[config.mk]
export PLATFORM = asap7
export DESIGN_NAME = pipelined_multiplier_hs_flat
export DESIGN_NICKNAME = d
export VERILOG_FILES = /design/src/rtl/pipelined_multiplier_hs_if.sv /design/src/rtl/pipelined_multiplier_hs.sv /design/src/flat_wrapper.sv
export SDC_FILE = /design/constraint.sdc
export NUM_CORES = 1
export LEC_CHECK = 0
export BUFFER_PORTS_ARGS = -buffer_cell BUFx2_ASAP7_75t_R
export CORE_AREA = 1 1 12.6 12.8
export CORNER = TC
export CTS_BUF_LIST = BUFx2_ASAP7_75t_R
export DETAILED_ROUTE_END_ITERATION = 12
export DIE_AREA = 0 0 13.6 13.8
export HOLD_SLACK_MARGIN = 5.0
export PLACE_DENSITY_LB_ADDON = 0.2
export SLEW_MARGIN = 20
export SYNTH_ARGS = -nofsm -noshare
export SYNTH_HDL_FRONTEND = slang
export SYNTH_SLANG_ARGS = --single-unit
[constraint.sdc]
# times in ps, capacitances in fF
create_clock -name clk_i -period 1370 [get_ports clk_i]
set_input_delay 205.5 -clock clk_i [delete_from_list [all_inputs] [get_ports clk_i]]
set_output_delay 205.5 -clock clk_i [all_outputs]
set_load 2 [all_outputs]
[src/rtl/pipelined_multiplier_hs_if.sv]
// Handshake bundle for the pipelined multiplier: operand side, result side and flush.
// The slave modport is the multiplier; the master modport is the producer/consumer around it.
interface pipelined_multiplier_hs_if #(
    parameter int DATA_WIDTH = 8
);
    logic                      flush_i;
    logic                      valid_i;
    logic                      ready_o;
    logic                      signed_i;
    logic [DATA_WIDTH-1:0]     operand_A_i;
    logic [DATA_WIDTH-1:0]     operand_B_i;
    logic                      valid_o;
    logic                      ready_i;
    logic [2*DATA_WIDTH-1:0]   product_o;

    modport slave (
        input  flush_i,
        input  valid_i,
        input  signed_i,
        input  operand_A_i,
        input  operand_B_i,
        input  ready_i,
        output ready_o,
        output valid_o,
        output product_o
    );

    modport master (
        output flush_i,
        output valid_i,
        output signed_i,
        output operand_A_i,
        output operand_B_i,
        output ready_i,
        input  ready_o,
        input  valid_o,
        input  product_o
    );
endinterface

[src/rtl/pipelined_multiplier_hs.sv]
// Pipelined shift-add array multiplier with valid/ready handshake on both sides.
// Signed operands travel as magnitudes plus a sign flag; the last stage negates when needed.
module pipelined_multiplier_hs #(
    parameter int DATA_WIDTH        = 8,
    parameter int PRODUCT_PER_STAGE = 4
) (
    input logic                      clk_i,
    input logic                      rst_i,
    pipelined_multiplier_hs_if.slave bus
);
    localparam int W          = DATA_WIDTH;
    localparam int STAGES     = DATA_WIDTH / PRODUCT_PER_STAGE;
    localparam int REG_STAGES = (STAGES > 1) ? STAGES - 1 : 1;
    localparam logic [W-1:0]   ONE_W  = {{(W-1){1'b0}}, 1'b1};
    localparam logic [2*W-1:0] ONE_2W = {{(2*W-1){1'b0}}, 1'b1};

    logic           advance_s;
    logic [W-1:0]   a_mag_s;
    logic [W-1:0]   b_mag_s;
    logic           sign_s;

    logic           vld_r   [REG_STAGES];
    logic           sgn_r   [REG_STAGES];
    logic           carry_r [REG_STAGES];
    logic [W-1:0]   sum_r   [REG_STAGES];
    logic [W-1:0]   low_r   [REG_STAGES];
    logic [W-1:0]   mb_r    [REG_STAGES];
    logic [W-1:0]   mc_r    [REG_STAGES];

    logic           valid_o_r;
    logic [2*W-1:0] product_r;

    assign advance_s     = bus.ready_i | ~valid_o_r;
    assign bus.ready_o   = advance_s;
    assign bus.valid_o   = valid_o_r;
    assign bus.product_o = product_r;

    // Operand conditioning: magnitudes fit in W bits, even for the most-negative value.
    always_comb begin
        if (bus.signed_i) begin
            a_mag_s = bus.operand_A_i[W-1] ? ((~bus.operand_A_i) + ONE_W) : bus.operand_A_i;
            b_mag_s = bus.operand_B_i[W-1] ? ((~bus.operand_B_i) + ONE_W) : bus.operand_B_i;
            sign_s  = bus.operand_A_i[W-1] ^ bus.operand_B_i[W-1];
        end else begin
            a_mag_s = bus.operand_A_i;
            b_mag_s = bus.operand_B_i;
            sign_s  = 1'b0;
        end
    end

    for (genvar g = 0; g < STAGES; g++) begin : g_stage
        logic           in_vld_s;
        logic           in_sgn_s;
        logic           in_carry_s;
        logic [W-1:0]   in_sum_s;
        logic [W-1:0]   in_low_s;
        logic [W-1:0]   in_mb_s;
        logic [W-1:0]   in_mc_s;
        logic           carry_s;
        logic [W-1:0]   sum_s;
        logic [W-1:0]   low_s;
        logic [W-1:0]   mb_s;
        logic [W-1:0]   pp_s;

        if (g == 0) begin : g_src_in
            assign in_vld_s   = bus.valid_i & ~bus.flush_i;
            assign in_sgn_s   = sign_s;
            assign in_carry_s = 1'b0;
            assign in_sum_s   = {W{1'b0}};
            assign in_low_s   = {W{1'b0}};
            assign in_mb_s    = b_mag_s;
            assign in_mc_s    = a_mag_s;
        end else begin : g_src_reg
            assign in_vld_s   = vld_r[g-1];
            assign in_sgn_s   = sgn_r[g-1];
            assign in_carry_s = carry_r[g-1];
            assign in_sum_s   = sum_r[g-1];
            assign in_low_s   = low_r[g-1];
            assign in_mb_s    = mb_r[g-1];
            assign in_mc_s    = mc_r[g-1];
        end

        // Each row adds an AND row to the shifted running sum; sum bit 0 retires into the low half.
        always_comb begin
            carry_s = in_carry_s;
            sum_s   = in_sum_s;
            low_s   = in_low_s;
            mb_s    = in_mb_s;
            pp_s    = {W{1'b0}};
            for (int r = 0; r < PRODUCT_PER_STAGE; r++) begin
                pp_s             = {carry_s, sum_s[W-1:1]};
                {carry_s, sum_s} = {1'b0, pp_s} + {1'b0, in_mc_s & {W{mb_s[0]}}};
                low_s            = {sum_s[0], low_s[W-1:1]};
                mb_s             = {1'b0, mb_s[W-1:1]};
            end
        end

        if (g < STAGES - 1) begin : g_reg
            // Stage valid bit: cleared by reset or flush, otherwise moves with the pipeline.
            always_ff @(posedge clk_i) begin
                if (rst_i || bus.flush_i) begin
                    vld_r[g] <= 1'b0;
                end else if (advance_s) begin
                    vld_r[g] <= in_vld_s;
                end else begin
                    vld_r[g] <= vld_r[g];
                end
            end

            // Stage data carries no reset; it only matters when the valid bit is set.
            always_ff @(posedge clk_i) begin
                if (advance_s) begin
                    sgn_r[g]   <= in_sgn_s;
                    carry_r[g] <= carry_s;
                    sum_r[g]   <= sum_s;
                    low_r[g]   <= low_s;
                    mb_r[g]    <= mb_s;
                    mc_r[g]    <= in_mc_s;
                end else begin
                    sgn_r[g]   <= sgn_r[g];
                    carry_r[g] <= carry_r[g];
                    sum_r[g]   <= sum_r[g];
                    low_r[g]   <= low_r[g];
                    mb_r[g]    <= mb_r[g];
                    mc_r[g]    <= mc_r[g];
                end
            end
        end else begin : g_out
            logic [2*W-1:0] mag_s;
            logic [2*W-1:0] prod_s;

            // Assemble the full magnitude and apply the travelling sign; -0 stays 0.
            always_comb begin
                mag_s = {carry_s, sum_s[W-1:1], low_s};
                if (in_sgn_s) begin
                    prod_s = (~mag_s) + ONE_2W;
                end else begin
                    prod_s = mag_s;
                end
            end

            // Output register: product only changes when a real result lands.
            always_ff @(posedge clk_i) begin
                if (rst_i) begin
                    valid_o_r <= 1'b0;
                    product_r <= {(2*W){1'b0}};
                end else if (bus.flush_i) begin
                    valid_o_r <= 1'b0;
                    product_r <= product_r;
                end else if (advance_s) begin
                    valid_o_r <= in_vld_s;
                    product_r <= in_vld_s ? prod_s : product_r;
                end else begin
                    valid_o_r <= valid_o_r;
                    product_r <= product_r;
                end
            end
        end
    end
endmodule

[src/flat_wrapper.sv]
// flat-port wrapper written by rule: the top's interface ports become plain ports
module pipelined_multiplier_hs_flat 
#(
    parameter int DATA_WIDTH        = 8,
    parameter int PRODUCT_PER_STAGE = 4
)
  (clk_i, rst_i, bus_flush_i, bus_valid_i, bus_signed_i, bus_operand_A_i, bus_operand_B_i, bus_ready_i, bus_ready_o, bus_valid_o, bus_product_o);
  pipelined_multiplier_hs_if #(.DATA_WIDTH(DATA_WIDTH)) bus_i ();
  input logic clk_i;
  input logic rst_i;
  input wire logic [$bits(bus_i.flush_i)-1:0] bus_flush_i;
  input wire logic [$bits(bus_i.valid_i)-1:0] bus_valid_i;
  input wire logic [$bits(bus_i.signed_i)-1:0] bus_signed_i;
  input wire logic [$bits(bus_i.operand_A_i)-1:0] bus_operand_A_i;
  input wire logic [$bits(bus_i.operand_B_i)-1:0] bus_operand_B_i;
  input wire logic [$bits(bus_i.ready_i)-1:0] bus_ready_i;
  output wire logic [$bits(bus_i.ready_o)-1:0] bus_ready_o;
  output wire logic [$bits(bus_i.valid_o)-1:0] bus_valid_o;
  output wire logic [$bits(bus_i.product_o)-1:0] bus_product_o;
  assign bus_i.flush_i = bus_flush_i;
  assign bus_i.valid_i = bus_valid_i;
  assign bus_i.signed_i = bus_signed_i;
  assign bus_i.operand_A_i = bus_operand_A_i;
  assign bus_i.operand_B_i = bus_operand_B_i;
  assign bus_i.ready_i = bus_ready_i;
  assign bus_ready_o = bus_i.ready_o;
  assign bus_valid_o = bus_i.valid_o;
  assign bus_product_o = bus_i.product_o;
  pipelined_multiplier_hs #(.DATA_WIDTH(DATA_WIDTH), .PRODUCT_PER_STAGE(PRODUCT_PER_STAGE)) u_core (.clk_i(clk_i), .rst_i(rst_i), .bus(bus_i));
endmodule
After elaboration in Yosys (flattened, before gate mapping)
Memory sizes are Yosys's and may differ from the RTL's.
Cells that the tools add are included.

word-level totals
  flip-flop bits (word level) = 17
  memories = 7
  output and inout port bits = 18
  logic and storage cells = 77
  memory bits (writable) = 35

operators by class
  reduce and logical (&&, ||, !) cells = 11
  bitwise operators = 16
  add/sub/neg operators = 10
  multiplexer cells = 31

memory list
  name            depth  bits a word  read ports  clocked after Yosys merged registers in  wr ports  RTL line                       source
  u_core.low_r    1      8            1           0                                        1         pipelined_multiplier_hs.sv:26  logic [W-1:0] low_r [REG_STAGES];
  u_core.mb_r     1      8            1           0                                        1         pipelined_multiplier_hs.sv:27  logic [W-1:0] mb_r [REG_STAGES];
  u_core.mc_r     1      8            1           0                                        1         pipelined_multiplier_hs.sv:28  logic [W-1:0] mc_r [REG_STAGES];
  u_core.sum_r    1      8            1           0                                        1         pipelined_multiplier_hs.sv:25  logic [W-1:0] sum_r [REG_STAGES];
  u_core.carry_r  1      1            1           0                                        1         pipelined_multiplier_hs.sv:24  logic carry_r [REG_STAGES];
  u_core.sgn_r    1      1            1           0                                        1         pipelined_multiplier_hs.sv:23  logic sgn_r [REG_STAGES];
  +1 memories     --     --           --          --                                       --        --

operator list
  cell                                           number
  AND 8 bit                                      8
  two-way mux 8 bit                              8
  adder 8 x 8 -> 9 bit                           6
  OR reduction 8 bit                             4
  two-way mux 1 bit                              22
  adder 16 x 1 -> 16 bit, second input constant  1
  adder 8 x 1 -> 8 bit, second input constant    2
  two-way mux 16 bit                             1
  NOT 16 bit                                     1
  NOT 8 bit                                      2
  adder 7 x 8 -> 9 bit                           1
  OR reduction 1 bit                             4
  AND reduction 3 bit                            1
  NOT 1 bit                                      2
  OR reduction 2 bit                             1
  AND 1 bit                                      1
  logical OR 1 bit                               1
  OR 1 bit                                       1
  bitwise XOR 1 bit                              1

Logic depth before layout (Yosys ltp)
Gate-level depths: netlist of the first run.

  depth after elaboration = 9
  mapped depth = 27
  mapped depth without buffers = 26

Least setup slack after synthesis of the first run
OpenSTA, ideal clock, no wires.

  path kind = input to register
  from = in bus_operand_A_i[0]
  to = mem u_core.sum_r[0][7] in the netlist's numbering
  cell stages on the path = 25
  setup time = 21.3 ps
  path slack = 475.7 ps
  arrival time = 873.0 ps
  cell sequence = BUFx2 > AND3x1 > XNOR2x2 > NOR2x1 > AND3x1 > FAx1 > INVx1 > FAx1 > INVx1 > FAx1 > INVx1 > FAx1 > FAx1 > XNOR2x2 > XNOR2x2 > FAx1 > INVx1 > FAx1 > INVx1 > FAx1 > INVx1 > FAx1 > INVx1 > FAx1 > AOI21x1

between the ends
  cells in the longest elaborated chain, start to end = 9
  elaborated cells between the ends (all ways) = 12
  those cells by class = 4 x add/sub; 3 x mux; 5 x bitwise

RTL lines
  what                           RTL line                       source
  start, declared                flat_wrapper.sv:14             input wire logic [$bits(bus_i.operand_A_i)-1:0] bus_operand_A_i;
  NOT 8 bit                      pipelined_multiplier_hs.sv:41  a_mag_s = bus.operand_A_i[W-1] ? ((~bus.operand_A_i) + ONE_W) : bus.operand_A_i;
  adder 8 x 1 -> 8 bit           pipelined_multiplier_hs.sv:41
  two-way mux 8 bit              pipelined_multiplier_hs.sv:41
  two-way mux 8 bit *            pipelined_multiplier_hs.sv:40  if (bus.signed_i) begin
  AND 8 bit                      pipelined_multiplier_hs.sv:92  {carry_s, sum_s} = {1'b0, pp_s} + {1'b0, in_mc_s & {W{mb_s[0]}}};
  adder 7 x 8 -> 9 bit           pipelined_multiplier_hs.sv:92
  adder 8 x 8 -> 9 bit           pipelined_multiplier_hs.sv:92
  adder 8 x 8 -> 9 bit *         pipelined_multiplier_hs.sv:92
  two-way mux 8 bit (no line) *  --
  end, declared                  pipelined_multiplier_hs.sv:25

Mark *: on every way between the ends. The rest lies on a longest branch, timed or not.

Worst setup path in the final report of the first run
  from = mem u_core.mb_r[0][0] in the netlist's numbering
  to = reg u_core.product_r[15] (netlist: u_core.bus.product_o[15])

between the ends
  cells in the longest elaborated chain, start to end = 9

RTL lines
  what                               RTL line                        source
  start, declared                    pipelined_multiplier_hs.sv:27
  memory read (1 x 8 bit) *          --
  AND 8 bit *                        pipelined_multiplier_hs.sv:92
  adder 8 x 8 -> 9 bit *             pipelined_multiplier_hs.sv:92
  adder 8 x 8 -> 9 bit (3 in a row)  pipelined_multiplier_hs.sv:92
  NOT 16 bit                         pipelined_multiplier_hs.sv:136  prod_s = (~mag_s) + ONE_2W;
  adder 16 x 1 -> 16 bit             pipelined_multiplier_hs.sv:136
  two-way mux 16 bit *               pipelined_multiplier_hs.sv:135  if (in_sgn_s) begin
  end signal, assigned               pipelined_multiplier_hs.sv:146  product_r <= {(2*W){1'b0}};
  end signal, assigned               pipelined_multiplier_hs.sv:149  product_r <= product_r;
  end signal, assigned               pipelined_multiplier_hs.sv:152  product_r <= in_vld_s ? prod_s : product_r;
  end, declared                      pipelined_multiplier_hs.sv:31   logic [2*W-1:0] product_r;

Marks and branches as above.
A chain may end at the register's enable or synchronous reset.

==> results of run 1 <==
## critical path, cell delays in order, from the launching register on
cell      delay, ps
DFFHQNx1        124
OR3x1            61
FAx1             43
XNOR2x2          38
XNOR2x2          38
FAx1             31
FAx1             45
FAx1             44
XNOR2x2          45
XNOR2x2          29
XNOR2x1          28
FAx1             37
XNOR2x2          44
XOR2x2           35
INVx1            17
FAx1             35
INVx1            14
MAJx2            28
MAJx2            30
OA211x2          38
OR3x1            34
OR5x1            46
OA211x2          37
## through the flow
step | setup slack [ps] | area [µm²] | total power, mW
floorplan | 475.7 | 71.51 | 0.3573
global placement | 440.9 | 73.91 | 0.3723
detailed placement | 431.0 | 73.91 | 0.3751
CTS | 445.9 | 74.56 | 0.3928
global route | 413.2 | 74.56 | 0.4091
finish | 445.5 | 74.56 | 0.3905
## sequential cells by signal, summed over array words and instances (netlist names)
register	flops
u_core.bus.product_o	16
u_core.bus.valid_o	1
u_core.low_r	3
u_core.mc_r	8
u_core.carry_r	1
u_core.sgn_r	1
u_core.vld_r	1
u_core.sum_r	8
u_core.mb_r	4
## cell families (layout without fill, tap and decap cells)
| group | after synthesis | after routing | synth area share |
|---|---|---|---|
| buffers and inverters | 114 | 131 | 0.09399 |
| AOI/OAI and AO/OA | 135 | 135 | 0.2212 |
| adders and majority gates | 45 | 45 | 0.1111 |
| and+or+nand+nor | 201 | 201 | 0.2581 |
| xor gates and xnor gates | 62 | 62 | 0.1403 |
| DFF | 43 | 43 | 0.1753 |
## cell usage in the layout, fill, tap and decap left out, drive strengths merged
master,count
MAJ,17
XNOR2,42
OAI21,11
OA21,24
BUF,45
OAI22,4
AO32,1
AO21,29
NOR3,5
AND4,3
AO221,6
OA22,2
OA211,28
INV,86
OR4,2
DFFHQN,43
OA31,2
FA,28
AOI21,16
AND2,24
NOR2,59
XOR2,20
NAND2,25
OR2,25
OR5,1
NAND3,3
AO211,1
OR3,29
AO22,2
AOI211,4
AO31,2
AOI22,3
AND3,25
## how the worst max path moves through the flow
stage                                      startpoint  cells after the start  slack, ps                                     to
after floorplan                    bus_operand_A_i[0]                     25        476           u_core.sum_r[0][7]$_DFFE_PP_
after global placement                   bus_signed_i                     25        441           u_core.sum_r[0][7]$_DFFE_PP_
after detailed placement                 bus_signed_i                     25        431           u_core.sum_r[0][7]$_DFFE_PP_
after CTS                 u_core.mb_r[0][0]$_DFFE_PP_                     22        446  u_core.bus.product_o[15]$_SDFFE_PP0P_
after global routing      u_core.mb_r[0][0]$_DFFE_PP_                     22        413  u_core.bus.product_o[15]$_SDFFE_PP0P_
final                     u_core.mb_r[0][0]$_DFFE_PP_                     22        446  u_core.bus.product_o[15]$_SDFFE_PP0P_
## where the power goes
part | switching [mW] | internal (mW)
Combinational | 0.151 | 0.162
Sequential | 0.0115 | 0.0470
Clock | 0.0140 | 0.00499
## metal layers
metal,vias to the layer above,GRT usage,part of all wire
M2,2724,0.1731,0.40
M4,24,0.01790,0.050
M5,0,0.01514,0.020
M6,0,0,0
M1,1943,-,-
M3,165,0.1750,0.53
M7,-,0,0
## cell type report
class	count	area (µm²)
Multi-Input combinational cell	443	52.25
Fill cell	734	59.60
Clock inverter	3	0.2916
Sequential cell	43	12.54
Clock buffer	5	0.3645
Timing Repair Buffer	40	2.931
Tap cell	86	2.508
Inverter	83	3.674
==> metrics.csv, run 1 <==
metric,value,unit
M3 WL,619,µm
ratio of cells with drive above 1 in the final layout,0.3776,
clk sinks,43,
FP Rows,43,
critical path capture point type,flip-flop,
r2r endpoint,u_core.bus.product_o[15]$_SDFFE_PP0P_,
Clock Latency Late Sink,60,ps
"Top FF cell, synth",DFFHQNx1,
via/cell ratio,6.908,
I/O pin total,40,
clock-pin slew on the worst setup and hold paths,48,ps
WL M2,463,µm
gr usage total,0.07917,
number of port buffers,39,
post-CTS setup buffers,0,
Synth Net Count,650,
Peak VDD IR,0.001855,V
n_diodes,0,
synth unique cells,42,
Mapped Area,71.52,µm²
Worst R2R Setup Slack,446,ps
Synth top cells by count,"INVx1, NOR2x1, DFFHQNx1, XNOR2x2, AO21x1",
most numerous cell in the Yosys netlist,INVx1,
Final Non-Filler Cells,703,
hold path cells,1,
max cap viols,0,
M4 WL post-DR,58,µm
Gate Count Post-Synth,600,
Pwr Density,5238,nW/µm²
Yosys top cell by area,DFFHQNx1,
Pins Over Slew Limit,0,
Wirelength per Cell,1.656,µm
Final nets,666,
H-tree depth,2,
Starting Density,0.5330,
outcome,finished clean,
post-layout util,0.5557,
clock tree buffer depth,2,
clock skew,7.436,ps
final antenna-violating net count,0,
CTS tree,built,
DIE HEIGHT,13.80,µm
reg2reg path depth,22,
WL final,1.164,mm
first-pass GRT wire length,2.009,mm
via count,4856,
Placed Instances,695,
Layout area overhead,4.261,%
die area,187.7,µm²
CP max FO,22,
hold path endpoint,u_core.bus.valid_o$_SDFFE_PP0P_,
maximum clock frequency,1082,MHz
min-delay src,u_core.vld_r[0]$_DFFE_PP_,
CP arrival,984,ps
main area contributors after synthesis,"DFFHQNx1, XNOR2x2, FAx1, NOR2x1, INVx1",
Hold WC Path Type,reg2reg,
Synth Register Bits,43,
minimum clock period,924.5,ps
final setup violation count,0,
leak pwr,59.55,nW
Synth top area share,0.1753,
final setup TNS,0,ps
total gr overflow,0,
fin crit share,0.6748,
Worst R2R Start,u_core.mb_r[0][0]$_DFFE_PP_,
First-pass DRT Iterations,4,
gpl congestion,0.5381,
Core ar.,134.2,µm²
HPWL Detailed,976.7,µm
CTS root buf,BUFx2,
Syn Area/Cell,0.1192,µm²
CP required,1429,ps
Residual DRC,0,
largest net degree at the start of global routing,39,
Setup CP Type,reg2reg,
CTS Buf Count,5,
vias in the first global route,4715,
Final Hold Violating Endpoints,0,
Least-Margin Pin Slew,215.7,ps
Hold Slack,61.28,ps
die width,13.60,µm
crit start category,flip-flop,
Async SR Flop Fraction,0,
RSZ-0062 raised after global routing,false,
Yosys warning total,1,
"Seq/Total Area, Yosys",0.1753,
post-CTS sizing,0,
number of hold buffers added after CTS,0,
max_slew headroom,0.3260,
1st-iter DRT viols,153,
(Power assumes the default switching activity.)
==> run 2, diff against run 1 <==
Settings changed: ABC_AREA set to 1, CORE_AREA 1 1 12.6 12.8 to 1 1 12.9 13.1, DIE_AREA 0 0 13.6 13.8 to 0 0 13.9 14.1.
Clock period 1370 ps to 960 ps, I/O delays scaled along.
==> run 2 against run 1 <==
  * Area after synthesis increased by 5.4%
  * Combinational power rose by 23%
  * Clock-buffer cell count grew 1
  * Critical endpoint is now u_core.bus.product_o[13]$_SDFFE_PP0P_
==> metrics.csv, run 2 <==
metric,value,unit,change
Gate Count Post-Synth,686,,+14%
via count,5103,,+5.1%
First-pass DRT Iterations,3,,-1
Placed Instances,799,,+15%
Starting Density,0.5365,,+0.003494
1st-iter DRT viols,59,,-61%
n_diodes,0,,unchanged
Yosys top cell by area,DFFHQNx1,,
critical-path cell list,NOR2x1 > NAND2x1 > FAx1 > INVx1 > XOR2x2 > FAx1 > FAx1 > FAx1 > INVx1 > FAx1 > INVx1 > FAx1 > INVx1 > FAx1 > INVx1 > FAx1 > AND3x1 > OAI21x1 > AOI21x1 > NOR2x1 > XOR2x2 > OA21x2,,
Hold WC Path Type,reg2reg,,
Switching Power,0.2619,mW,+48%
"Buf+Inv Stages, Crit Path",5,,+3
Syn Area/Cell,0.1099,µm²,-7.8%
first-pass GRT wire length,2.227,mm,+11%
"Top FF cell, synth",DFFHQNx1,,
outcome,finished clean,,
leak pwr,61.34,nW,+3.0%
WL M2,486,µm,+5.0%
Top delay family on crit path,adder cells,,
Final nets,768,,+15%
most frequent cells in the layout,"INVx1, NOR2x1, NAND2x1, AOI21x1, OAI21x1",,
most numerous cell in the Yosys netlist,INVx1,,
M3 WL,708,µm,+14%
Final Non-Filler Cells,807,,+15%
CP max-delay cell,FAx1,,
total gr overflow,0,,unchanged
Setup CP Type,reg2reg,,
synth unique cells,33,,-21%
post-route setup slack,85.43,ps,-360.1 ps
Sequential Power Share,0.157,,+0.007
clock skew,4.785,ps,-2.651 ps
maximum clock frequency,1143,MHz,+5.7%
Post-Place Setup Slack,45.53,ps,-385.4 ps
Synth Net Count,736,,+13%
Clock power frac,0.052,,+0.003
die area,196.0,µm²,+4.4%
Core ar.,140.5,µm²,+4.7%
CTS tree,built,,
final setup violation count,0,,unchanged
CP required,1008,ps,-421 ps
CTS Buf Count,5,,unchanged
Synth top cells by count,"INVx1, NOR2x1, NAND2x1, AOI21x1, OAI21x1",,
M4 WL post-DR,64,µm,+10%
Layout area overhead,6.324,%,
HPWL Detailed,1.142,mm,+17%
Synth top area share,0.1663,,-0.008987
final antenna-violating net count,0,,unchanged
CP max FO,5,,-77%
critical path capture point type,flip-flop,,
FP Rows,44,,+2.3%
RSZ-0062 raised after global routing,false,,
crit start category,flip-flop,,
Wirelength per Cell,1.597,µm,-3.5%
Largest register FFs,16,,unchanged
vias in the first global route,5142,,+9.1%
gr usage total,0.08588,,+0.006706
I/O pin total,40,,unchanged
WL final,1.289,mm,+11%
Clock Latency Late Sink,58,ps,-2 ps
most frequent CP cell,FAx1,,
number of hold buffers added after CTS,0,,unchanged
fin crit share,0.9110,,+0.2362
Residual DRC,0,,unchanged
die width,13.90,µm,+2.2%
"Seq/Total Area, Yosys",0.1663,,-0.008987
main area contributors after synthesis,"DFFHQNx1, NOR2x1, XOR2x2, AOI21x1, FAx1",,
largest net degree at the start of global routing,35,,-10%
Peak VDD IR,0.001339,V,-28%
minimum clock period,874.6,ps,-49.92 ps
max_slew headroom,0.6043,,+0.2784
Pins Over Slew Limit,0,,unchanged
combinational share of power,0.791,,-0.011
clk sinks,43,,unchanged
post-CTS setup buffers,0,,unchanged
Critical Path Max Stage Delay,82,ps,-42 ps
CTS root buf,BUFx2,,
final setup TNS,0,ps,unchanged
post-layout util,0.5705,,+0.01472
Int Power,0.2258,mW,+5.5%
DIE HEIGHT,14.10,µm,+2.2%
Synth Register Bits,43,,unchanged
Final Hold Violating Endpoints,0,,unchanged
Yosys warning total,1,,unchanged
via/cell ratio,6.323,,-8.5%
clock tree buffer depth,2,,unchanged
"commonest non-fill, non-tap cell in the layout",INVx1,,
H-tree depth,2,,unchanged
CP arrival,923,ps,-61 ps
Switching Fraction,0.5370,,+0.08489
Least-Margin Pin Slew,126.6,ps,-89.07 ps
max cap viols,0,,unchanged
post-CTS sizing,0,,unchanged
Mapped Area,75.38,µm²,+5.4%
clock-pin slew on the worst setup and hold paths,44,ps,-4 ps
Pwr Density,6086,nW/µm²,+16%
ratio of cells with drive above 1 in the final layout,0.2364,,-0.1412
gpl congestion,0.5860,,+8.9%
number of port buffers,39,,unchanged
Async SR Flop Fraction,0,,unchanged
==> run 2: final cells by class <==
class | instances | area [µm²]
Sequential cell | 43 | 12.54
Clock buffer | 6 | 0.4374
Timing Repair Buffer | 44 | 3.281
Multi-Input combinational cell | 491 | 55.32
Tap cell | 88 | 2.566
Inverter | 133 | 5.861
Clock inverter | 2 | 0.1458
Fill cell | 810 | 60.35
==> run 2: power groups by stage <==
stage	clock, mW	combinational, mW	sequential, mW
2_1_floorplan	0	0.358	0.0752
3_3_place_gp	0	0.383	0.0791
3_5_place_dp	0	0.389	0.0794
4_1_cts	0.0255	0.389	0.0769
5_1_grt	0.0271	0.407	0.0775
6_report	0.0252	0.386	0.0767
==> run 2: worst reg2reg max path, delay by kind of cell (launching register included) <==
family                     cells  stage delay [ps]
buffers and inverters          5              122
xor gates and xnor gates       2               81
adders and majority gates      8              417
DFF                            1               82
and+or+nand+nor                4              100
AOI/OAI and AO/OA              3               64
==> run 2: metrics by stage <==
stage          hold slack [ps]  area (µm²)  power, mW
6_report                 64.06       80.15     0.4878
5_1_grt                  68.23       80.15     0.5120
4_1_cts                  64.85       80.15     0.4913
3_5_place_dp             66.42       79.56     0.4680
3_3_place_gp             66.76       79.56     0.4621
2_1_floorplan            64.31       75.38     0.4337
==> run 2: layer usage <==
metal / track usage / share of wire / vias to the layer above
M2: 0.1801 / 0.38 / 2795
M7: 0 / 0 / -
M1: - / - / 2138
M6: 0 / 0 / 0
M5: 0.01779 / 0.022 / 0
M4: 0.01963 / 0.050 / 30
M3: 0.1943 / 0.55 / 140
==> run 2: cells by family (layout without fill, tap and decap cells) <==
logic type / count (synthesis) / in the layout / synth area share
compound gates: 174 / 174 / 0.2524
xor+xnor: 47 / 47 / 0.1004
fa+ha+maj: 29 / 29 / 0.07756
buf+inv: 152 / 185 / 0.09981
flops: 43 / 43 / 0.1663
simple gates: 241 / 241 / 0.3035
==> run 2: worst paths after layout <==
path / startpoint / slack (ps) / cells after the start / to
min reg2reg: u_core.bus.product_o[14]$_SDFFE_PP0P_ / 64 / 2 / u_core.bus.product_o[14]$_SDFFE_PP0P_
max reg2reg: u_core.mb_r[0][0]$_DFFE_PP_ / 85 / 22 / u_core.bus.product_o[13]$_SDFFE_PP0P_
max: u_core.mb_r[0][0]$_DFFE_PP_ / 85 / 22 / u_core.bus.product_o[13]$_SDFFE_PP0P_
min: u_core.bus.product_o[14]$_SDFFE_PP0P_ / 64 / 2 / u_core.bus.product_o[14]$_SDFFE_PP0P_
==> run 3, diff against run 2 <==
Settings changed: CTS_BUF_LIST BUFx2_ASAP7_75t_R to BUFx4_ASAP7_75t_R BUFx8_ASAP7_75t_R BUFx16f_ASAP7_75t_R.
==> run 3 against run 2 <==
  * Sequential share of layout area decreased by 0.079 points
  * Largest cell class unchanged
  * Wire length grew 0.23%
  * Via count up 0.20%
  * Critical path depth stayed put
  * Global-route usage is essentially flat
  * Fmax increased by 0.29%
  * Total power rose by 2.5%
==> metrics.csv, run 3 (synthesis gave the netlist of run 2 again) <==
metric,value,unit,change
n_diodes,0,,unchanged
clock tree buffer depth,2,,unchanged
post-CTS setup buffers,0,,unchanged
vias in the first global route,5134,,-0.16%
critical path capture point type,flip-flop,,
Final Hold Violating Endpoints,0,,unchanged
leak pwr,62.06,nW,+1.2%
Pwr Density,6203,nW/µm²,+1.9%
Pins Over Slew Limit,0,,unchanged
fin crit share,0.9083,,-0.002665
CP arrival,920,ps,-2 ps
CTS Buf Count,5,,unchanged
max_slew headroom,0.6037,,-0.0006370
max cap viols,0,,unchanged
die area,196.0,µm²,unchanged
WL final,1.292,mm,+0.23%
gpl congestion,0.5860,,unchanged
M3 WL,709,µm,+0.14%
total gr overflow,0,,unchanged
CTS tree,built,,
Multi-input gate area,55.32,µm²,unchanged
WL M2,488,µm,+0.41%
Setup CP Type,reg2reg,,
H-tree depth,2,,unchanged
number of port buffers,39,,unchanged
CP required,1008,ps,about the same
final antenna-violating net count,0,,unchanged
Peak VDD IR,0.001347,V,+0.63%
DIE HEIGHT,14.10,µm,unchanged
number of hold buffers added after CTS,0,,unchanged
post-CTS sizing,0,,unchanged
Starting Density,0.5365,,unchanged
RSZ-0062 raised after global routing,false,,
Largest register FFs,16,,unchanged
CP max FO,5,,unchanged
maximum clock frequency,1147,MHz,+0.29%
Core ar.,140.5,µm²,unchanged
most frequent cells in the layout,"INVx1, NOR2x1, NAND2x1, AOI21x1, OAI21x1",,
Least-Margin Pin Slew,126.8,ps,+0.2037 ps
Filler Cell Count,804,,-0.74%
Final nets,768,,unchanged
final setup violation count,0,,unchanged
"commonest non-fill, non-tap cell in the layout",INVx1,,
clock skew,3.339,ps,-1.446 ps
via/cell ratio,6.336,,+0.20%
I/O pin total,40,,unchanged
outcome,finished clean,,
clock-pin slew on the worst setup and hold paths,27,ps,-16 ps
First-pass DRT Iterations,4,,+1
final setup TNS,0,ps,unchanged
gr usage total,0.08620,,+0.0003238
Hold WC Path Type,reg2reg,,
first-pass GRT wire length,2.230,mm,+0.13%
crit start category,flip-flop,,
Hold Slack,65.23,ps,+1.174 ps
via count,5113,,+0.20%
ratio of cells with drive above 1 in the final layout,0.2364,,unchanged
CTS root buf,BUFx4,,
clk sinks,43,,unchanged
Layout area overhead,6.866,%,
FP Rows,44,,unchanged
Seq. cell area,12.54,µm²,unchanged
HPWL Detailed,1.142,mm,unchanged
die width,13.90,µm,unchanged
Wirelength per Cell,1.601,µm,+0.23%
Worst R2R Setup Slack,88,ps,+3 ps
largest net degree at the start of global routing,35,,unchanged
Clock Latency Late Sink,59,ps,about the same
1st-iter DRT viols,52,,-12%
minimum clock period,872.0,ps,-2.558 ps
Residual DRC,0,,unchanged
M4 WL post-DR,65,µm,+1.6%
run 3: layer usage:
layer | part of all wire | track usage | up-vias
M1 | - | - | 2137
M2 | 0.38 | 0.1808 | 2808
M3 | 0.55 | 0.1941 | 135
M4 | 0.050 | 0.02023 | 33
M5 | 0.022 | 0.01843 | 0
M6 | 0 | 0 | 0
M7 | 0 | 0 | -
run 3: path summary, 6_finish.rpt:
| kind | from | endpoint | cells past startpoint |
|---|---|---|---|
| worst max register to register | u_core.mb_r[0][0]$_DFFE_PP_ | u_core.bus.product_o[13]$_SDFFE_PP0P_ | 22 |
| worst min register to register | u_core.bus.product_o[14]$_SDFFE_PP0P_ | u_core.bus.product_o[14]$_SDFFE_PP0P_ | 2 |
| worst max-delay path | u_core.mb_r[0][0]$_DFFE_PP_ | u_core.bus.product_o[13]$_SDFFE_PP0P_ | 22 |
| worst min-delay path | u_core.bus.product_o[14]$_SDFFE_PP0P_ | u_core.bus.product_o[14]$_SDFFE_PP0P_ | 2 |
run 3: per-stage QoR:
| step | utilization | setup WS [ps] | power, mW | instances | instance area (µm²) |
|---|---|---|---|---|---|
| after floorplan | - | 89.16 | 0.4337 | 686 | 75.38 |
| after global placement | 0.5663 | 62.23 | 0.4621 | 799 | 79.56 |
| after detailed placement | 0.5663 | 45.53 | 0.4680 | 799 | 79.56 |
| after CTS | 0.5734 | 73.53 | 0.5032 | 807 | 80.55 |
| after global routing | 0.5734 | 37.61 | 0.5239 | 807 | 80.55 |
| final | 0.5734 | 87.99 | 0.4997 | 807 | 80.55 |
run 3: cell type report:
class,count,share of cell area
Clock buffer,7,0.01158
Inverter,133,0.07276
Sequential cell,43,0.1557
Timing Repair Buffer,44,0.04072
Clock inverter,1,0.0007240
Tap cell,88,0.03186
Multi-Input combinational cell,491,0.6867
run 3: worst max-delay path: stages, from the launching register on:
cell	delay, ps
DFFHQNx1	78
NOR2x1	25
NAND2x1	19
FAx1	35
INVx1	25
XOR2x2	42
FAx1	24
FAx1	65
FAx1	82
INVx1	24
FAx1	50
INVx1	25
FAx1	75
INVx1	24
FAx1	24
INVx1	23
FAx1	61
AND3x1	40
OAI21x1	20
AOI21x1	23
NOR2x1	15
XOR2x2	39
OA21x2	21
run 3: power by group:
part | switching, mW | internal [mW] | total (mW)
logic | 0.233 | 0.152 | 0.386
clock network | 0.0183 | 0.0186 | 0.0368
registers | 0.0105 | 0.0664 | 0.0769
